<file path="config.mk">
export PLATFORM = asap7
export DESIGN_NAME = reg_scoreboard
export DESIGN_NICKNAME = d
export VERILOG_FILES = /design/src/rtl/arm_sb_pkg.sv /design/src/rtl/sb_entry.sv /design/src/rtl/reg_scoreboard.sv
export SDC_FILE = /design/constraint.sdc
export NUM_CORES = 1
export LEC_CHECK = 0
export ABC_AREA = 1
export BUFFER_PORTS_ARGS = -buffer_cell BUFx2_ASAP7_75t_R
export CAP_MARGIN = 40
export CORE_ASPECT_RATIO = 1.4
export CORE_UTILIZATION = 51
export CORNER = TC
export DETAILED_ROUTE_END_ITERATION = 6
export GPL_ROUTABILITY_DRIVEN = 0
export HOLD_SLACK_MARGIN = 15.0
export PLACE_DENSITY = 0.71
export REMOVE_ABC_BUFFERS = 1
export SYNTH_ARGS = -nofsm -noshare
export SYNTH_HDL_FRONTEND = slang
export SYNTH_SLANG_ARGS = --single-unit
</file>
<file path="constraint.sdc">
# times in ps, capacitances in fF
create_clock -name clk -period 330 [get_ports clk]
set_input_delay 16.5 -clock clk [delete_from_list [all_inputs] [get_ports clk]]
set_output_delay 16.5 -clock clk [all_outputs]
set_load 3 [all_outputs]
</file>
<file path="src/rtl/arm_sb_pkg.sv">
// Shared sizing and types for the register scoreboard.
package arm_sb_pkg;

   localparam int unsigned NUM_REGS = 16;
   localparam int unsigned ADDR_W   = 4;
   localparam int unsigned CNT_W    = 2;

   localparam logic [CNT_W-1:0] CNT_MAX = '1;
   localparam logic [CNT_W-1:0] CNT_ONE = CNT_W'(1);

   typedef logic [ADDR_W-1:0] reg_idx_t;

endpackage

</file>
<file path="src/rtl/sb_entry.sv">
// One scoreboard entry: saturating up/down count of in-flight writes to a single target.
// clr_i wins over inc/dec; a decrement at zero is ignored and reported on undf_o.
module sb_entry
   import arm_sb_pkg::*;
(
   input  logic clk,
   input  logic rst_n,
   input  logic inc_i,
   input  logic dec_i,
   input  logic clr_i,
   output logic busy_o,
   output logic full_o,
   output logic undf_o
);

   logic [CNT_W-1:0] cnt_q, cnt_d;
   logic             dec_eff;

   assign busy_o  = (cnt_q != '0);
   assign full_o  = (cnt_q == CNT_MAX);
   assign dec_eff = dec_i & busy_o;
   assign undf_o  = dec_i & ~busy_o;

   // Next count: clear, hold on inc+dec, otherwise step without wrapping.
   always_comb begin
      cnt_d = cnt_q;
      if (clr_i) begin
         cnt_d = '0;
      end else if (inc_i && !dec_eff && !full_o) begin
         cnt_d = cnt_q + CNT_ONE;
      end else if (dec_eff && !inc_i) begin
         cnt_d = cnt_q - CNT_ONE;
      end
   end

   // Count state.
   always_ff @(posedge clk or negedge rst_n) begin
      if (!rst_n) begin
         cnt_q <= '0;
      end else begin
         cnt_q <= cnt_d;
      end
   end

endmodule

</file>
<file path="src/rtl/reg_scoreboard.sv">
// Producer-side register hazard tracker: per-register pending counters, decode stall and a
// sticky write-back underflow flag.
// Optional SB_STATUS_TRACK_EN adds a pending counter for the NZCV status flags.
module reg_scoreboard
   import arm_sb_pkg::*;
(
   input  logic                clk,
   input  logic                rst_n,
   input  logic                issue_valid_i,
   input  logic                issue_wb_en_i,
   input  logic [ADDR_W-1:0]   issue_dest_i,
   input  logic [ADDR_W-1:0]   src1_i,
   input  logic [ADDR_W-1:0]   src2_i,
   input  logic                two_src_i,
   input  logic                wb_valid_i,
   input  logic [ADDR_W-1:0]   wb_dest_i,
   input  logic                flush_i,
   output logic                stall_o,
   output logic [NUM_REGS-1:0] busy_mask_o,
   output logic                err_underflow_o
`ifdef SB_STATUS_TRACK_EN
   ,
   input  logic                issue_s_i,
   input  logic                use_status_i,
   input  logic                wb_status_i
`endif
);

   logic [NUM_REGS-1:0] inc, dec, busy, full, undf;
   logic                stall_raw, accept, any_undf;
   logic                err_q, err_d;

   // Per-register increment/decrement decode.
   always_comb begin
      inc = '0;
      dec = '0;
      for (int r = 0; r < NUM_REGS; r++) begin
         inc[r] = accept & issue_wb_en_i & (issue_dest_i == reg_idx_t'(r));
         dec[r] = wb_valid_i & (wb_dest_i == reg_idx_t'(r));
      end
   end

   for (genvar g = 0; g < NUM_REGS; g++) begin : g_entry
      sb_entry u_entry (
         .clk    (clk),
         .rst_n  (rst_n),
         .inc_i  (inc[g]),
         .dec_i  (dec[g]),
         .clr_i  (flush_i),
         .busy_o (busy[g]),
         .full_o (full[g]),
         .undf_o (undf[g])
      );
   end

`ifdef SB_STATUS_TRACK_EN
   logic st_busy, st_full, st_undf;

   sb_entry u_status (
      .clk    (clk),
      .rst_n  (rst_n),
      .inc_i  (accept & issue_s_i),
      .dec_i  (wb_status_i),
      .clr_i  (flush_i),
      .busy_o (st_busy),
      .full_o (st_full),
      .undf_o (st_undf)
   );

   // Hazard check from registered counts only; no same-cycle write-back bypass.
   always_comb begin
      stall_raw = busy[src1_i] | (two_src_i & busy[src2_i]) |
                  (issue_wb_en_i & full[issue_dest_i]) |
                  (use_status_i & st_busy) | (issue_s_i & st_full);
      any_undf  = (|undf) | st_undf;
   end
`else
   // Hazard check from registered counts only; no same-cycle write-back bypass.
   always_comb begin
      stall_raw = busy[src1_i] | (two_src_i & busy[src2_i]) |
                  (issue_wb_en_i & full[issue_dest_i]);
      any_undf  = |undf;
   end
`endif

   assign stall_o     = issue_valid_i & stall_raw;
   assign accept      = issue_valid_i & ~stall_raw & ~flush_i;
   assign busy_mask_o = busy;

   // Sticky underflow; a write-back during flush is absorbed silently.
   always_comb begin
      err_d = err_q | (~flush_i & any_undf);
   end

   // Underflow flag state.
   always_ff @(posedge clk or negedge rst_n) begin
      if (!rst_n) begin
         err_q <= 1'b0;
      end else begin
         err_q <= err_d;
      end
   end

   assign err_underflow_o = err_q;

endmodule
</file>
After elaboration in Yosys (flattened, before gate mapping)

Cells that the tools add are included.
Widths: inputs -> output; s select.

Input port bits: 23
Bits in registers: 33
Word-level logic and storage cells: 375
Output and inout bits: 18

Equal/unequal tests: 46
Muxes and demuxes: 54
Magnitude comparators: 3
Bitwise gates (word level): 92
$add $sub $neg: 32
Reductions and logical operators: 131

Operator list:

| kind                | count |
|---|---|
| $mux 2              | 48 |
| $and 1x1->1         | 71 |
| $eq 4x4->1 const B  | 16 |
| $logic_and 1x1->1   | 48 |
| $logic_not 1->1     | 48 |
| $reduce_bool 3->1   | 16 |
| $add 2x1->2 const B | 16 |
| $eq 2x2->1 const B  | 16 |
| $eq 4x3->1 const B  | 8 |
| $reduce_bool 2->1   | 16 |
| $sub 2x1->2 const B | 16 |
| $not 1->1           | 18 |
| $eq 4x2->1 const B  | 4 |
| $reduce_or 16->1    | 1 |
| $lt 4x5->1 const B  | 3 |
| $bmux 1 s4          | 3 |
| $eq 4x1->1 const B  | 2 |
| $logic_not 4->1     | 2 |
| $mux 1              | 3 |
| $or 1x1->1          | 3 |

Longest topological paths before layout

Gate-level depths: netlist (run 1).

Depth after elaboration: 16
Mapped depth: 15
Depth with buffers taken out: 15

Modules after synthesis

From an unflattened synthesis (run 1), not the netlist that was laid out.

Cells, all modules: 641
Area total of the unflattened synthesis: 72.944 um2

Modules (own cells, without submodules):

| module         | sequential area each (um2) | area an instance (um2) | instances | cells each |
|---|---|---|---|---|
| sb_entry       | 0.758                      | 3.353                  | 16        | 28 |
| reg_scoreboard | 0.379                      | 19.289                 | 1         | 193 |

Worst setup path after synthesis (run 1)

OpenSTA, ideal clock, no wires.

Path type: flip-flop to flip-flop
Start point: register g_entry[0].u_entry.cnt_q[0]
End point: register g_entry[9].u_entry.cnt_q[1]
Setup slack: -28.7 ps
Period minus slack after synthesis: 358.7 ps
Cell stages (with the launch flop): 13
Arrival: 331.1 ps
Data required time: 302.3 ps
Buffers on the path: 1
Library setup time: 27.7 ps
Cell sequence: DFFASRHQNx1 NAND2x2 NOR2x1 OAI21x1 NOR2x1 OAI21x1 NAND2x1 NAND2x2 NOR3x2 BUFx12f AND3x1 OR2x2 OAI21x1

Word-level cells in the longest chain between the ends: 15
Elaborated cells on any way between the ends: 24
Those cells by class: eq/ne (1); mux (8); bitwise (9); reduce/logical (6)

Ends and longest elaborated chain:

| item                            | RTL line             | text |
|---|---|---|
| start: declaration              | sb_entry.sv:16       | `logic [CNT_W-1:0] cnt_q, cnt_d;` |
| start signal: assignment        | sb_entry.sv:41       | `cnt_q <= cnt_d;` |
| $reduce_bool 2->1 (*)           | sb_entry.sv:19       | `assign busy_o = (cnt_q != '0);` |
| via g_entry[0].u_entry.busy_o   | sb_entry.sv:11       | `output logic busy_o,` |
| $bmux 1 s4                      | reg_scoreboard.sv:80 | `stall_raw = busy[src1_i] \| (two_src_i & busy[src2_i]) \|` |
| $mux 1 (implied by the code)    | reg_scoreboard.sv:80 |  |
| $and 1x1->1                     | reg_scoreboard.sv:80 |  |
| $or 1x1->1 (*) (2 in series)    | reg_scoreboard.sv:80 |  |
| $not 1->1 (*)                   | reg_scoreboard.sv:87 | `assign accept = issue_valid_i & ~stall_raw & ~flush_i;` |
| $and 1x1->1 (*) (2 in series)   | reg_scoreboard.sv:87 |  |
| $and 1x1->1 (*) (2 in series)   | reg_scoreboard.sv:38 | `inc[r] = accept & issue_wb_en_i & (issue_dest_i == reg_idx_t'(r));` |
| $logic_and 1x1->1 (2 in series) | sb_entry.sv:29       | `end else if (inc_i && !dec_eff && !full_o) begin` |
| $mux 2                          | sb_entry.sv:29       |  |
| $mux 2                          | sb_entry.sv:27       | `if (clr_i) begin` |
| end signal: assignment          | sb_entry.sv:41       |  |
| end: declaration                | sb_entry.sv:16       |  |

Mark *: on every way through the listed nets, which the timed path passes. The rest lies on a longest branch. The select of a mux whose other input is x is not followed.
A chain may end at the register's enable or synchronous reset.

Worst setup path in the final report (run 1)

Start point: register g_entry[12].u_entry.cnt_q[1]
End point: register g_entry[2].u_entry.cnt_q[1]

Word-level cells in the longest chain between the ends: 15
Elaborated cells on any way between the ends: 24
Those cells by class: eq/ne (1); mux (8); bitwise (9); reduce/logical (6)

Ends and longest elaborated chain:

| item                            | RTL line |
|---|---|
| start: declaration              | sb_entry.sv:16 |
| start signal: assignment        | sb_entry.sv:41 |
| $reduce_bool 2->1               | sb_entry.sv:19 |
| $bmux 1 s4                      | reg_scoreboard.sv:80 |
| $mux 1 (implied by the code)    | reg_scoreboard.sv:80 |
| $and 1x1->1                     | reg_scoreboard.sv:80 |
| $or 1x1->1                      | reg_scoreboard.sv:80 |
| $or 1x1->1 (*)                  | reg_scoreboard.sv:80 |
| $not 1->1 (*)                   | reg_scoreboard.sv:87 |
| $and 1x1->1 (*) (2 in series)   | reg_scoreboard.sv:87 |
| $and 1x1->1 (*) (2 in series)   | reg_scoreboard.sv:38 |
| $logic_and 1x1->1 (2 in series) | sb_entry.sv:29 |
| $mux 2                          | sb_entry.sv:29 |
| $mux 2                          | sb_entry.sv:27 |
| end signal: assignment          | sb_entry.sv:41 |
| end: declaration                | sb_entry.sv:16 |

Mark *: on every way between the ends. The rest lies on a longest branch, timed or not. The select of a mux whose other input is x is not followed.

==> results of run 1 <==
worst min-delay path by stage:
stage / end / cells past startpoint / startpoint / slack (ps)
finish: g_entry[9].u_entry.cnt_q[1]$_DFFE_PN0P_ / 3 / rst_n / 16
CTS: g_entry[9].u_entry.cnt_q[1]$_DFFE_PN0P_ / 3 / rst_n / 18
global route: g_entry[12].u_entry.cnt_q[1]$_DFFE_PN0P_ / 3 / flush_i / 19
detailed placement: g_entry[9].u_entry.cnt_q[1]$_DFFE_PN0P_ / 1 / rst_n / 50
floorplan: err_underflow_o$_DFF_PN0_ / 0 / rst_n / -5
global placement: g_entry[9].u_entry.cnt_q[1]$_DFFE_PN0P_ / 1 / rst_n / 50
synth_stat cells:
cell type and number:
BUFx2 23, AND3x1 34, INVx2 11, BUFx3 1, BUFx6f 1, AO21x1 7, BUFx12f 3, NAND2x1 63
AOI21x1 45, NOR2x1 63, OR3x1 16, AND5x1 2, AND4x1 4, AOI22x1 4, NOR2x2 10, DFFASRHQNx1 33
NAND2x2 13, OR2x2 6, AND2x4 3, TIEHIx1 1, INVx1 89, OAI21x1 74, OA21x2 1, NOR3x2 3
INVx4 1, BUFx4f 1, INVx6 1, NAND3x2 13, AND2x2 41, NAND3x1 14
flip-flops by register name, summed over array words and instances, names as in the netlist:
name / cells
err_underflow_o: 1
g_entry.u_entry.cnt_q: 32
area by class of cell:
cell class,instances,area (um2),share of cell area (%)
clock buffers,7,0.758,0.941
repair buffers,125,11.6,14.3
flip-flops and latches,33,12.5,15.5
multi-input cells,417,46.7,57.9
well taps,98,2.86,3.55
inverters,102,4.77,5.92
tie cells,33,1.44,1.79
per-layer routing:
| layer | vias up | global-route usage [%] | routed length (um) |
|---|---|---|---|
| M1 | 2062 | - | - |
| M2 | 2869 | 22.4 | 509 |
| M3 | 257 | 25.9 | 898 |
| M4 | 35 | 1.65 | 122 |
| M5 | 0 | 2.22 | 33 |
| M6 | 0 | 0 | 0 |
| M7 | - | 0 | 0 |
kinds of logic after synthesis:
family,after synthesis
AO/OA/AOI/OAI,131
buffers and inverters,131
flip-flops,33
other,1
AND/OR/NAND/NOR,285
repair_timing:
action	4_1_cts	5_1_grt
hold buffers	2	0
gates resized for setup	20	5
pin swaps	43	26
hold endpoints to repair	33	0
cloned	1	0
endpoints found under the setup margin	33	33
setup buffers	9	3
where the power goes:
group          internal (mW)  switching (mW)  total [mW]
Combinational          0.104           0.147       0.252
Sequential             0.101          0.0198       0.121
Clock                 0.0405          0.0433      0.0838
Total                  0.246           0.210       0.456
worst register-to-register path, stage delays in order, from the launching register on:
cell and delay (ps):
DFFASRHQNx1 80, NOR2x1 30, NAND2x1 22, OAI21x1 15, OAI21x1 16, NAND2x1 13
OAI21x1 18, NAND2x2 18, NOR2x2 19, NAND2x1 25, BUFx3 31, NOR3x2 13
BUFx3 23, OAI21x1 13, NAND2x2 15
through the flow:
step	setup slack, ps	setup TNS, ps	instance area, um2
floorplan	-97.1	-2582	64.7
global placement	-39.9	-962	77.2
detailed placement	-45.6	-1076	77.2
CTS	-35.4	-891	80.0
global route	-53.6	-1502	80.6
finish	-37.2	-988	80.6
==> results.md, run 1 <==
- Max Fclk: between 2000 and 3000 MHz
- Nets: 740
- WS Path Type: reg -> reg
- Synth cell types: 30
- Fin. Hold Viols: 0
- Worst setup startpoint: g_entry[12].u_entry.cnt_q[1]$_DFFE_PN0P_
- Global-route wire length before repair: 2510 um
- Die X: 11.6 um
- Num rows: 49
- GRT Total Usage: 10.9%
- Sequential cell area fraction in the yosys report: a little under a fifth
- PortBufs: 40
- Wire per inst: 1.92 um
- Num CTS Buffers: 5
- R2r setup slk: -37 ps
- Die Span Y: 15.5 um
- Worst Path Arrival: between 400 and 500 ps
- Worst Path Buf+Inv: 2
- Worst R2R End: g_entry[2].u_entry.cnt_q[1]$_DFFE_PN0P_
- Drt initial violations: 74
- Pre-antenna DRT Iters: 4
- Final setup fails: 33
- Reg2reg path depth: 14
- Share of synthesized cell area in and, or, nand and nor gates: around 47%
- Worst path slowest cell: DFFASRHQNx1
- CP Data Required Time: 370 ps
- Main combinational cell family by area after synthesis: simple AND/OR/NAND/NOR gates
- Final core occ: 63.7%
- CTS Root Cell: BUFx4
- YS warnings: 1
- Worst Slack Setup Final: -37.2 ps
- Status: complete, but fails checks
- Share of layout cells above drive strength 1: 34.2%
- Power Dens Cells: 5660 nW/um2
- Commonest non-fill, non-tap cell in the layout: INVx1
- Core ar.: 126 um2
- Cell depth of the worst setup path: 14
- Synth Area per Inst: about 0.11 um2
- RSZ-0062 raised after global routing: yes
- Worst path most repeated cell: OAI21x1
- Slew Viols, Final: 0
- Leakage power of the design: 65.9 nW
- Vias: 5223
- Critical path's top delay family: simple AND/OR/NAND/NOR gates
- Io pins: 41
- Area leader, netlist: DFFASRHQNx1
- Synth area leaders: DFFASRHQNx1, OAI21x1, NAND2x1, NOR2x1, AOI21x1
- CP endpoint: g_entry[2].u_entry.cnt_q[1]$_DFFE_PN0P_
- Clk pin slew, worst setup/hold paths: roughly 23 ps
- CP peak stage delay: 80 ps
- Slew of the pin with the lowest slew margin: 159 ps
- Remaining DRCs: 0
- Fin crit period: 367 ps
- Layout area overhead: 21.9%
- Hold crit path type: in -> async
- Crit path max fanout: 4
- Startpoint Class: flop
- Critical Path End Type: flop
- Total power draw: 0.456 mW
- Slew HR: around 50%
- Post-synthesis adder-cell area fraction: 0%
- Post-route non-filler standard cell count: 815
- Post-synthesis compound-gate area fraction: 22.9%
- Routed Wire Length: 1560 um
- N_diodes: 0
- Top cell type's share of synthesized area: 18.9%
- Clk_skew: 3.03 ps
- Largest net degree at the start of global routing: 37
- Die Footprint: ~180 um2
- Synthesized area: 66.1 um2
- Dpl cells: slightly below 800
- Tcrit/Tclk final: 111%
- DP HPWL: 1240 um
- Filler instances: 718
- Starting Density: 52.3%
- Peak VDD IR: about 1.8 mV
- ANT nets after route: 0
- Worst skew pair latency: 56 ps
- Synth Register Bits: 33
- Vias in the first global route: 5121
- Failing checks: setup timing
- Most frequent cells in the layout: INVx1, OAI21x1, BUFx3
- H-tree levels: 2
- Grt total ovfl: 0
- Via density: 6.41
- Clock Sinks: 33
- CTS tree: built
- Clock tree buffer depth: 2
- Post-synthesis xor/xnor area fraction: 0%
- Worst path cell trace: NOR2x1 -> NAND2x1 -> OAI21x1 -> OAI21x1 -> NAND2x1 -> OAI21x1 -> NAND2x2 -> NOR2x2 -> NAND2x1 -> BUFx3 -> NOR3x2 -> BUFx3 -> OAI21x1 -> NAND2x2
- Maxcap violations: 0
- Hold slack: 15.8 ps
- R2r startpoint: g_entry[12].u_entry.cnt_q[1]$_DFFE_PN0P_
- Syn Inst Count: 581
No activity file was read; power rests on OpenSTA's default activity.
==> run 2: changes to the inputs <==
--- a/config.mk
+++ b/config.mk
@@ -15,6 +15,7 @@
 export GPL_ROUTABILITY_DRIVEN = 0
 export HOLD_SLACK_MARGIN = 15.0
 export PLACE_DENSITY = 0.71
+export RECOVER_POWER = 100
 export REMOVE_ABC_BUFFERS = 1
 export SYNTH_ARGS = -nofsm -noshare
 export SYNTH_HDL_FRONTEND = slang
==> run 2 against run 1 <==
Effect of this change:
- the run still ends with setup timing unresolved
- critical path depth did not move
- total power shrank 0.96%
- critical endpoint is now g_entry[9].u_entry.cnt_q[1]$_DFFE_PN0P_
- utilization decreased by 0.20 points
- non-clock buffer count stayed put
- setup slack worse by 1.2 ps
- cell count is the same
- wire length up 0.13%
- flip-flop and latch count unchanged
- worst hold slack gained 0.32 ps
- first-iteration DRC count decreased by 9.5%
==> results.md, run 2 (synthesized netlist as in run 1, its figures left out) <==
- Status: complete, but fails checks
- Failing checks: setup timing
- Worst Path Arrival: ~410 ps
- Grt total ovfl: 0
- Num rows: 49
- WS Path Type: reg -> reg
- Startpoint Class: flop
- Starting Density: between 50% and 60%
- Tcrit/Tclk final: 112%
- Via density: 6.48
- Io pins: 41
- Final setup fails: 33
- Worst path cell trace: NOR2x1 -> NAND2x1 -> OAI21x1 -> OAI21x1 -> NAND2x1 -> OAI21x1 -> NAND2x2 -> NOR2x2 -> NAND2x2 -> BUFx3 -> OAI21x1 -> NAND2x1 -> OR2x2 -> OAI21x1
- Nets: 740
- Total power draw: 0.452 mW
- CTS tree: built
- Crit path max fanout: 5
- PortBufs: 40
- Num CTS Buffers: 5
- Vias in the first global route: approximately 5100
- Hold crit path type: in -> async
- Maxcap violations: 0
- DP HPWL: 1240 um
- RSZ-0062 raised after global routing: yes
- Die Span Y: between 15 and 20 um
- Drt initial violations: 67
- Commonest non-fill, non-tap cell in the layout: INVx1
- Slew Viols, Final: 0
- Power Dens Cells: 5620 nW/um2
- Max reg flops: 32
- Largest Register: g_entry.u_entry.cnt_q
- Most frequent cells in the layout: INVx1, OAI21x1, NOR2x1
- ANT nets after route: 0
- H-tree levels: 2
- Clk pin slew, worst setup/hold paths: 23 ps
- Critical path's top delay family: simple AND/OR/NAND/NOR gates
- Core ar.: 126 um2
- Remaining DRCs: 0
- Clock tree buffer depth: 2
- Vias: 5281
- Worst Path Buf+Inv: 1
- Routed Wire Length: 1570 um
- Critical Path End Type: flop
- Filler instances: ~730
- Worst skew pair latency: 57 ps
- Layout area overhead: 21.5%
- Share of layout cells above drive strength 1: 34.2%
- Max Fclk: about 2700 MHz
- N_diodes: 0
- Fin. Hold Viols: 0
- Peak VDD IR: approximately 1.8 mV
- Largest net degree at the start of global routing: 37
- Worst path most repeated cell: OAI21x1
- Die Footprint: between 150 and 200 um2
- Pre-CTS setup slack: -45.6 ps
- Wire per inst: 1.92 um
- Clk_skew: a little over 3 ps
- Worst path slowest cell: DFFASRHQNx1
- Die X: 11.6 um
- GRT Total Usage: between 10% and 20%
- Fin crit period: 368 ps
- Clock Sinks: 33
- Slew of the pin with the lowest slew margin: roughly 160 ps
- Leakage power of the design: roughly 65 nW
- Worst Slack Setup Final: -38.5 ps
- CP Data Required Time: between 300 and 400 ps
- Slew HR: 49.6%
- Final core occ: 63.5%
- CP peak stage delay: 81 ps
- CTS Root Cell: BUFx4
- Global-route wire length before repair: 2510 um
- Pre-antenna DRT Iters: 4
run 2: cell count changes in the layout (fill, tap and decap cells not counted):
cell | previous run | this run
AND2x2 | 40 | 41
AND2x4 | 4 | 3
BUFx2 | 42 | 55
BUFx3 | 67 | 54
run 2: through the flow:
| step | instance area [um2] | cells | hold WS (ps) | TNS [ps] |
|---|---|---|---|---|
| after CTS | 80.0 | 812 | 17.6 | -891 |
| after global routing | 80.4 | 815 | 19.3 | -1502 |
| final | 80.4 | 815 | 16.1 | -1009 |
| after detailed placement | 77.2 | 793 | 50.5 | -1076 |
| after global placement | 77.2 | 793 | 50.5 | -962 |
| after floorplan | 64.7 | 584 | -4.66 | -2582 |
run 2: timing repair:
item | 4_1_cts | 5_1_grt
resized for setup | 20 | 5
cloned | 1 | 0
setup endpoints to repair | 33 | 33
pin swaps | 43 | 26
setup buffers | 9 | 3
hold buffers | 2 | 0
hold endpoints to repair | 33 | 0
run 2: metal layers:
layer	GRT usage [%]	vias up	wire, um
M1	-	2062	-
M2	22.4	2908	519
M3	25.9	274	900
M4	1.65	37	110
M5	2.22	0	34
M6	0	0	0
M7	0	-	0
run 2: path summary, 6_finish.rpt:
| path | start | endpoint | slack (ps) | cells after the start |
|---|---|---|---|---|
| worst max-delay path | g_entry[12].u_entry.cnt_q[1]$_DFFE_PN0P_ | g_entry[9].u_entry.cnt_q[1]$_DFFE_PN0P_ | -38 | 14 |
| worst min-delay path | rst_n | g_entry[9].u_entry.cnt_q[1]$_DFFE_PN0P_ | 16 | 3 |
| worst max register to register | g_entry[12].u_entry.cnt_q[1]$_DFFE_PN0P_ | g_entry[9].u_entry.cnt_q[1]$_DFFE_PN0P_ | -38 | 14 |
| worst min register to register | err_underflow_o$_DFF_PN0_ | err_underflow_o$_DFF_PN0_ | 57 | 1 |
| max in group asynchronous | rst_n | g_entry[5].u_entry.cnt_q[1]$_DFFE_PN0P_ | 279 | 3 |
| min in group clk | flush_i | g_entry[12].u_entry.cnt_q[1]$_DFFE_PN0P_ | 17 | 3 |
run 2: where the power goes:
group	internal [mW]	switching, mW	leakage (nW)	total, mW
Combinational	0.101	0.146	59.2	0.247
Clock	0.0405	0.0437	0.904	0.0842
Sequential	0.101	0.0195	5.32	0.120
run 2: area by class of cell:
type,count,area (um2),share of cell area [%]
tie,33,1.44,1.80
tap,98,2.86,3.56
inverter,102,4.77,5.93
timing repair buffer,125,11.4,14.2
clock buffer,7,0.758,0.944
multi-input combinational,417,46.6,58.0
sequential,33,12.5,15.6
run 2: tightest hold or removal path, delay by kind of cell:
family	cells	cell delay, ps
buffers and inverters	3	98
==> run 3: changes to the inputs <==
--- a/config.mk
+++ b/config.mk
@@ -14,6 +14,7 @@
 export DETAILED_ROUTE_END_ITERATION = 6
 export GPL_ROUTABILITY_DRIVEN = 0
 export HOLD_SLACK_MARGIN = 15.0
+export MAX_ROUTING_LAYER = M5
 export PLACE_DENSITY = 0.71
 export RECOVER_POWER = 100
 export REMOVE_ABC_BUFFERS = 1
==> run 3 against run 2 <==
Effect of this change:
- the flow still finishes with violations (setup timing)
- wire length down 2.0%
- utilization down 0.46 points
- largest cell class unchanged
- total power up 3.3%
- design area down 0.73%
- via count down 1.8%
- global-route usage up 3.0 points
- critical path depth unchanged
==> results.md, run 3 (synthesized netlist as in run 1, its figures left out) <==
- Max Fclk: 2690 MHz
- Pre-antenna DRT Iters: 4
- Critical Path End Type: flop
- Io pins: 41
- ANT nets after route: 0
- Fin crit period: between 300 and 400 ps
- Global-route wire length before repair: around 2500 um
- Slew HR: 47.8%
- Status: complete, but fails checks
- Hold crit path type: in -> async
- Max reg flops: 32
- Share of layout cells above drive strength 1: 33.4%
- Share of power burned in the clock network: 21.7%
- Grt total ovfl: 0
- Die Span Y: 15.5 um
- Clk_skew: approximately 3.6 ps
- Worst setup startpoint: g_entry[12].u_entry.cnt_q[0]$_DFFE_PN0P_
- Leakage power of the design: 64.1 nW
- WS Path Type: reg -> reg
- CP Data Required Time: 369 ps
- Nets: 735
- Hold slack: 13.7 ps
- Starting Density: 52.3%
- Die Footprint: 180 um2
- Worst R2R End: g_entry[10].u_entry.cnt_q[1]$_DFFE_PN0P_
- CTS tree: built
- Largest net degree at the start of global routing: 37
- Largest Register: g_entry.u_entry.cnt_q
- Maxcap violations: 0
- Post-route non-filler standard cell count: between 800 and 900
- Worst path slowest cell: DFFASRHQNx1
- Layout area overhead: 20.6%
- Clk pin slew, worst setup/hold paths: roughly 24 ps
- Critical path's top delay family: simple AND/OR/NAND/NOR gates
- Vias in the first global route: just over 5000
- H-tree levels: 2
- CP endpoint: g_entry[10].u_entry.cnt_q[1]$_DFFE_PN0P_
- CP peak stage delay: around 80 ps
- Remaining DRCs: 0
- Power Dens Cells: 5850 nW/um2
- Die X: 11.6 um
- Flop pwr share: 25.8%
- DP HPWL: about 1200 um
- Dpl cells: 793
- Slew Viols, Final: 0
- Worst Path Arrival: between 400 and 500 ps
- Worst Slack Setup Final: -41.5 ps
- R2r setup slk: -41 ps
- Slew of the pin with the lowest slew margin: 167 ps
- Clock tree buffer depth: 2
- Routed Wire Length: 1530 um
- Vias: 5187
- Reg2reg path depth: 14
- Crit path max fanout: 8
- Tcrit/Tclk final: 113%
- RSZ-0062 raised after global routing: yes
- Worst Path Buf+Inv: 1
- Worst path cell trace: NOR2x1 -> NAND2x1 -> OAI21x1 -> OAI21x1 -> NAND2x1 -> OAI21x1 -> NAND2x2 -> NOR2x2 -> NAND2x2 -> BUFx6f -> OAI21x1 -> NAND2x1 -> OR2x2 -> OAI21x1
- CTS Root Cell: BUFx4
- P_int: between 0.2 and 0.3 mW
- Via density: 6.40
- Clock Sinks: 33
- PortBufs: 40
- Final Instance Area: 79.8 um2
- Psw: about 0.21 mW
- N_diodes: 0
- Failing checks: setup timing
- GRT Total Usage: 14.0%
- Sw Ratio: 45.0%
- Drt initial violations: 83
- Most frequent cells in the layout: INVx1, OAI21x1, NOR2x1
- R2r startpoint: g_entry[12].u_entry.cnt_q[0]$_DFFE_PN0P_
- Final setup fails: 32
- Worst path most repeated cell: OAI21x1
- Cell depth of the worst setup path: 14
- Num CTS Buffers: 5
- Fin. Hold Viols: 0
- Logic pwr share: between 50% and 60%
- Worst skew pair latency: between 50 and 60 ps
- Dpl cell area: 77.2 um2
- Wire per inst: 1.89 um
- Startpoint Class: flop
- Core ar.: 126 um2
- Commonest non-fill, non-tap cell in the layout: INVx1
- Final core occ: 63.1%
- Num rows: 49
- Peak VDD IR: 2.16 mV
==> run 3: cell count changes in the layout (fill, tap and decap cells not counted) <==
cell / change
BUFx10: +2
BUFx3: -3
INVx3: -1
BUFx8: -1
NAND2x1: +2
INVx1: +1
BUFx12f: -1
NAND2x2: -3
==> run 3: worst min-delay path by stage <==
stage                                                    end  cells after the start
global placement     g_entry[9].u_entry.cnt_q[1]$_DFFE_PN0P_                      1
global route         g_entry[9].u_entry.cnt_q[1]$_DFFE_PN0P_                      3
floorplan                          err_underflow_o$_DFF_PN0_                      0
finish               g_entry[9].u_entry.cnt_q[1]$_DFFE_PN0P_                      3
CTS                 g_entry[12].u_entry.cnt_q[1]$_DFFE_PN0P_                      3
detailed placement   g_entry[9].u_entry.cnt_q[1]$_DFFE_PN0P_                      1
==> run 3: power groups by stage <==
| stage | Sequential [mW] | Clock, mW | Combinational [mW] |
|---|---|---|---|
| 4_1_cts | 0.121 | 0.102 | 0.248 |
| 6_report | 0.120 | 0.101 | 0.245 |
| 5_1_grt | 0.122 | 0.105 | 0.256 |
| 2_1_floorplan | 0.124 | 0 | 0.159 |
| 3_3_place_gp | 0.123 | 0 | 0.240 |
| 3_5_place_dp | 0.123 | 0 | 0.243 |
==> run 3: metrics by stage <==
step	TNS (ps)	setup slack (ps)	power (mW)
floorplan	-2582	-97.1	0.283
global placement	-967	-40.0	0.363
detailed placement	-1044	-43.8	0.366
CTS	-985	-41.2	0.471
global route	-1442	-54.9	0.483
finish	-989	-41.5	0.467
==> run 3: timing repair <==
item,4_1_cts,5_1_grt
hold buffers,2,0
endpoints found under the hold margin,33,0
setup endpoints to repair,33,33
pin swaps,36,13
gates resized for setup,13,0
setup buffers,6,2
==> run 3: cell type report <==
type	count	area [um2]
inverter	102	4.74
tap	98	2.86
fill	759	46.7
sequential	33	12.5
tie	33	1.44
clock buffer	8	0.991
multi-input combinational	416	46.4
timing repair buffer	121	10.8
==> run 3: worst min-delay path, delay by kind of cell <==
kind     cells  cell delay, ps
buf+inv      3              96
==> run 3: metal layers <==
metal  wire length (um)  vias to the layer above  track usage, %
M4                  102                       26            1.20
M1                    -                     2053               -
M6                    0                        0               -
M7                    0                        -               -
M3                  883                      244            25.9
M2                  516                     2864            21.7
M5                   30                        0            2.15
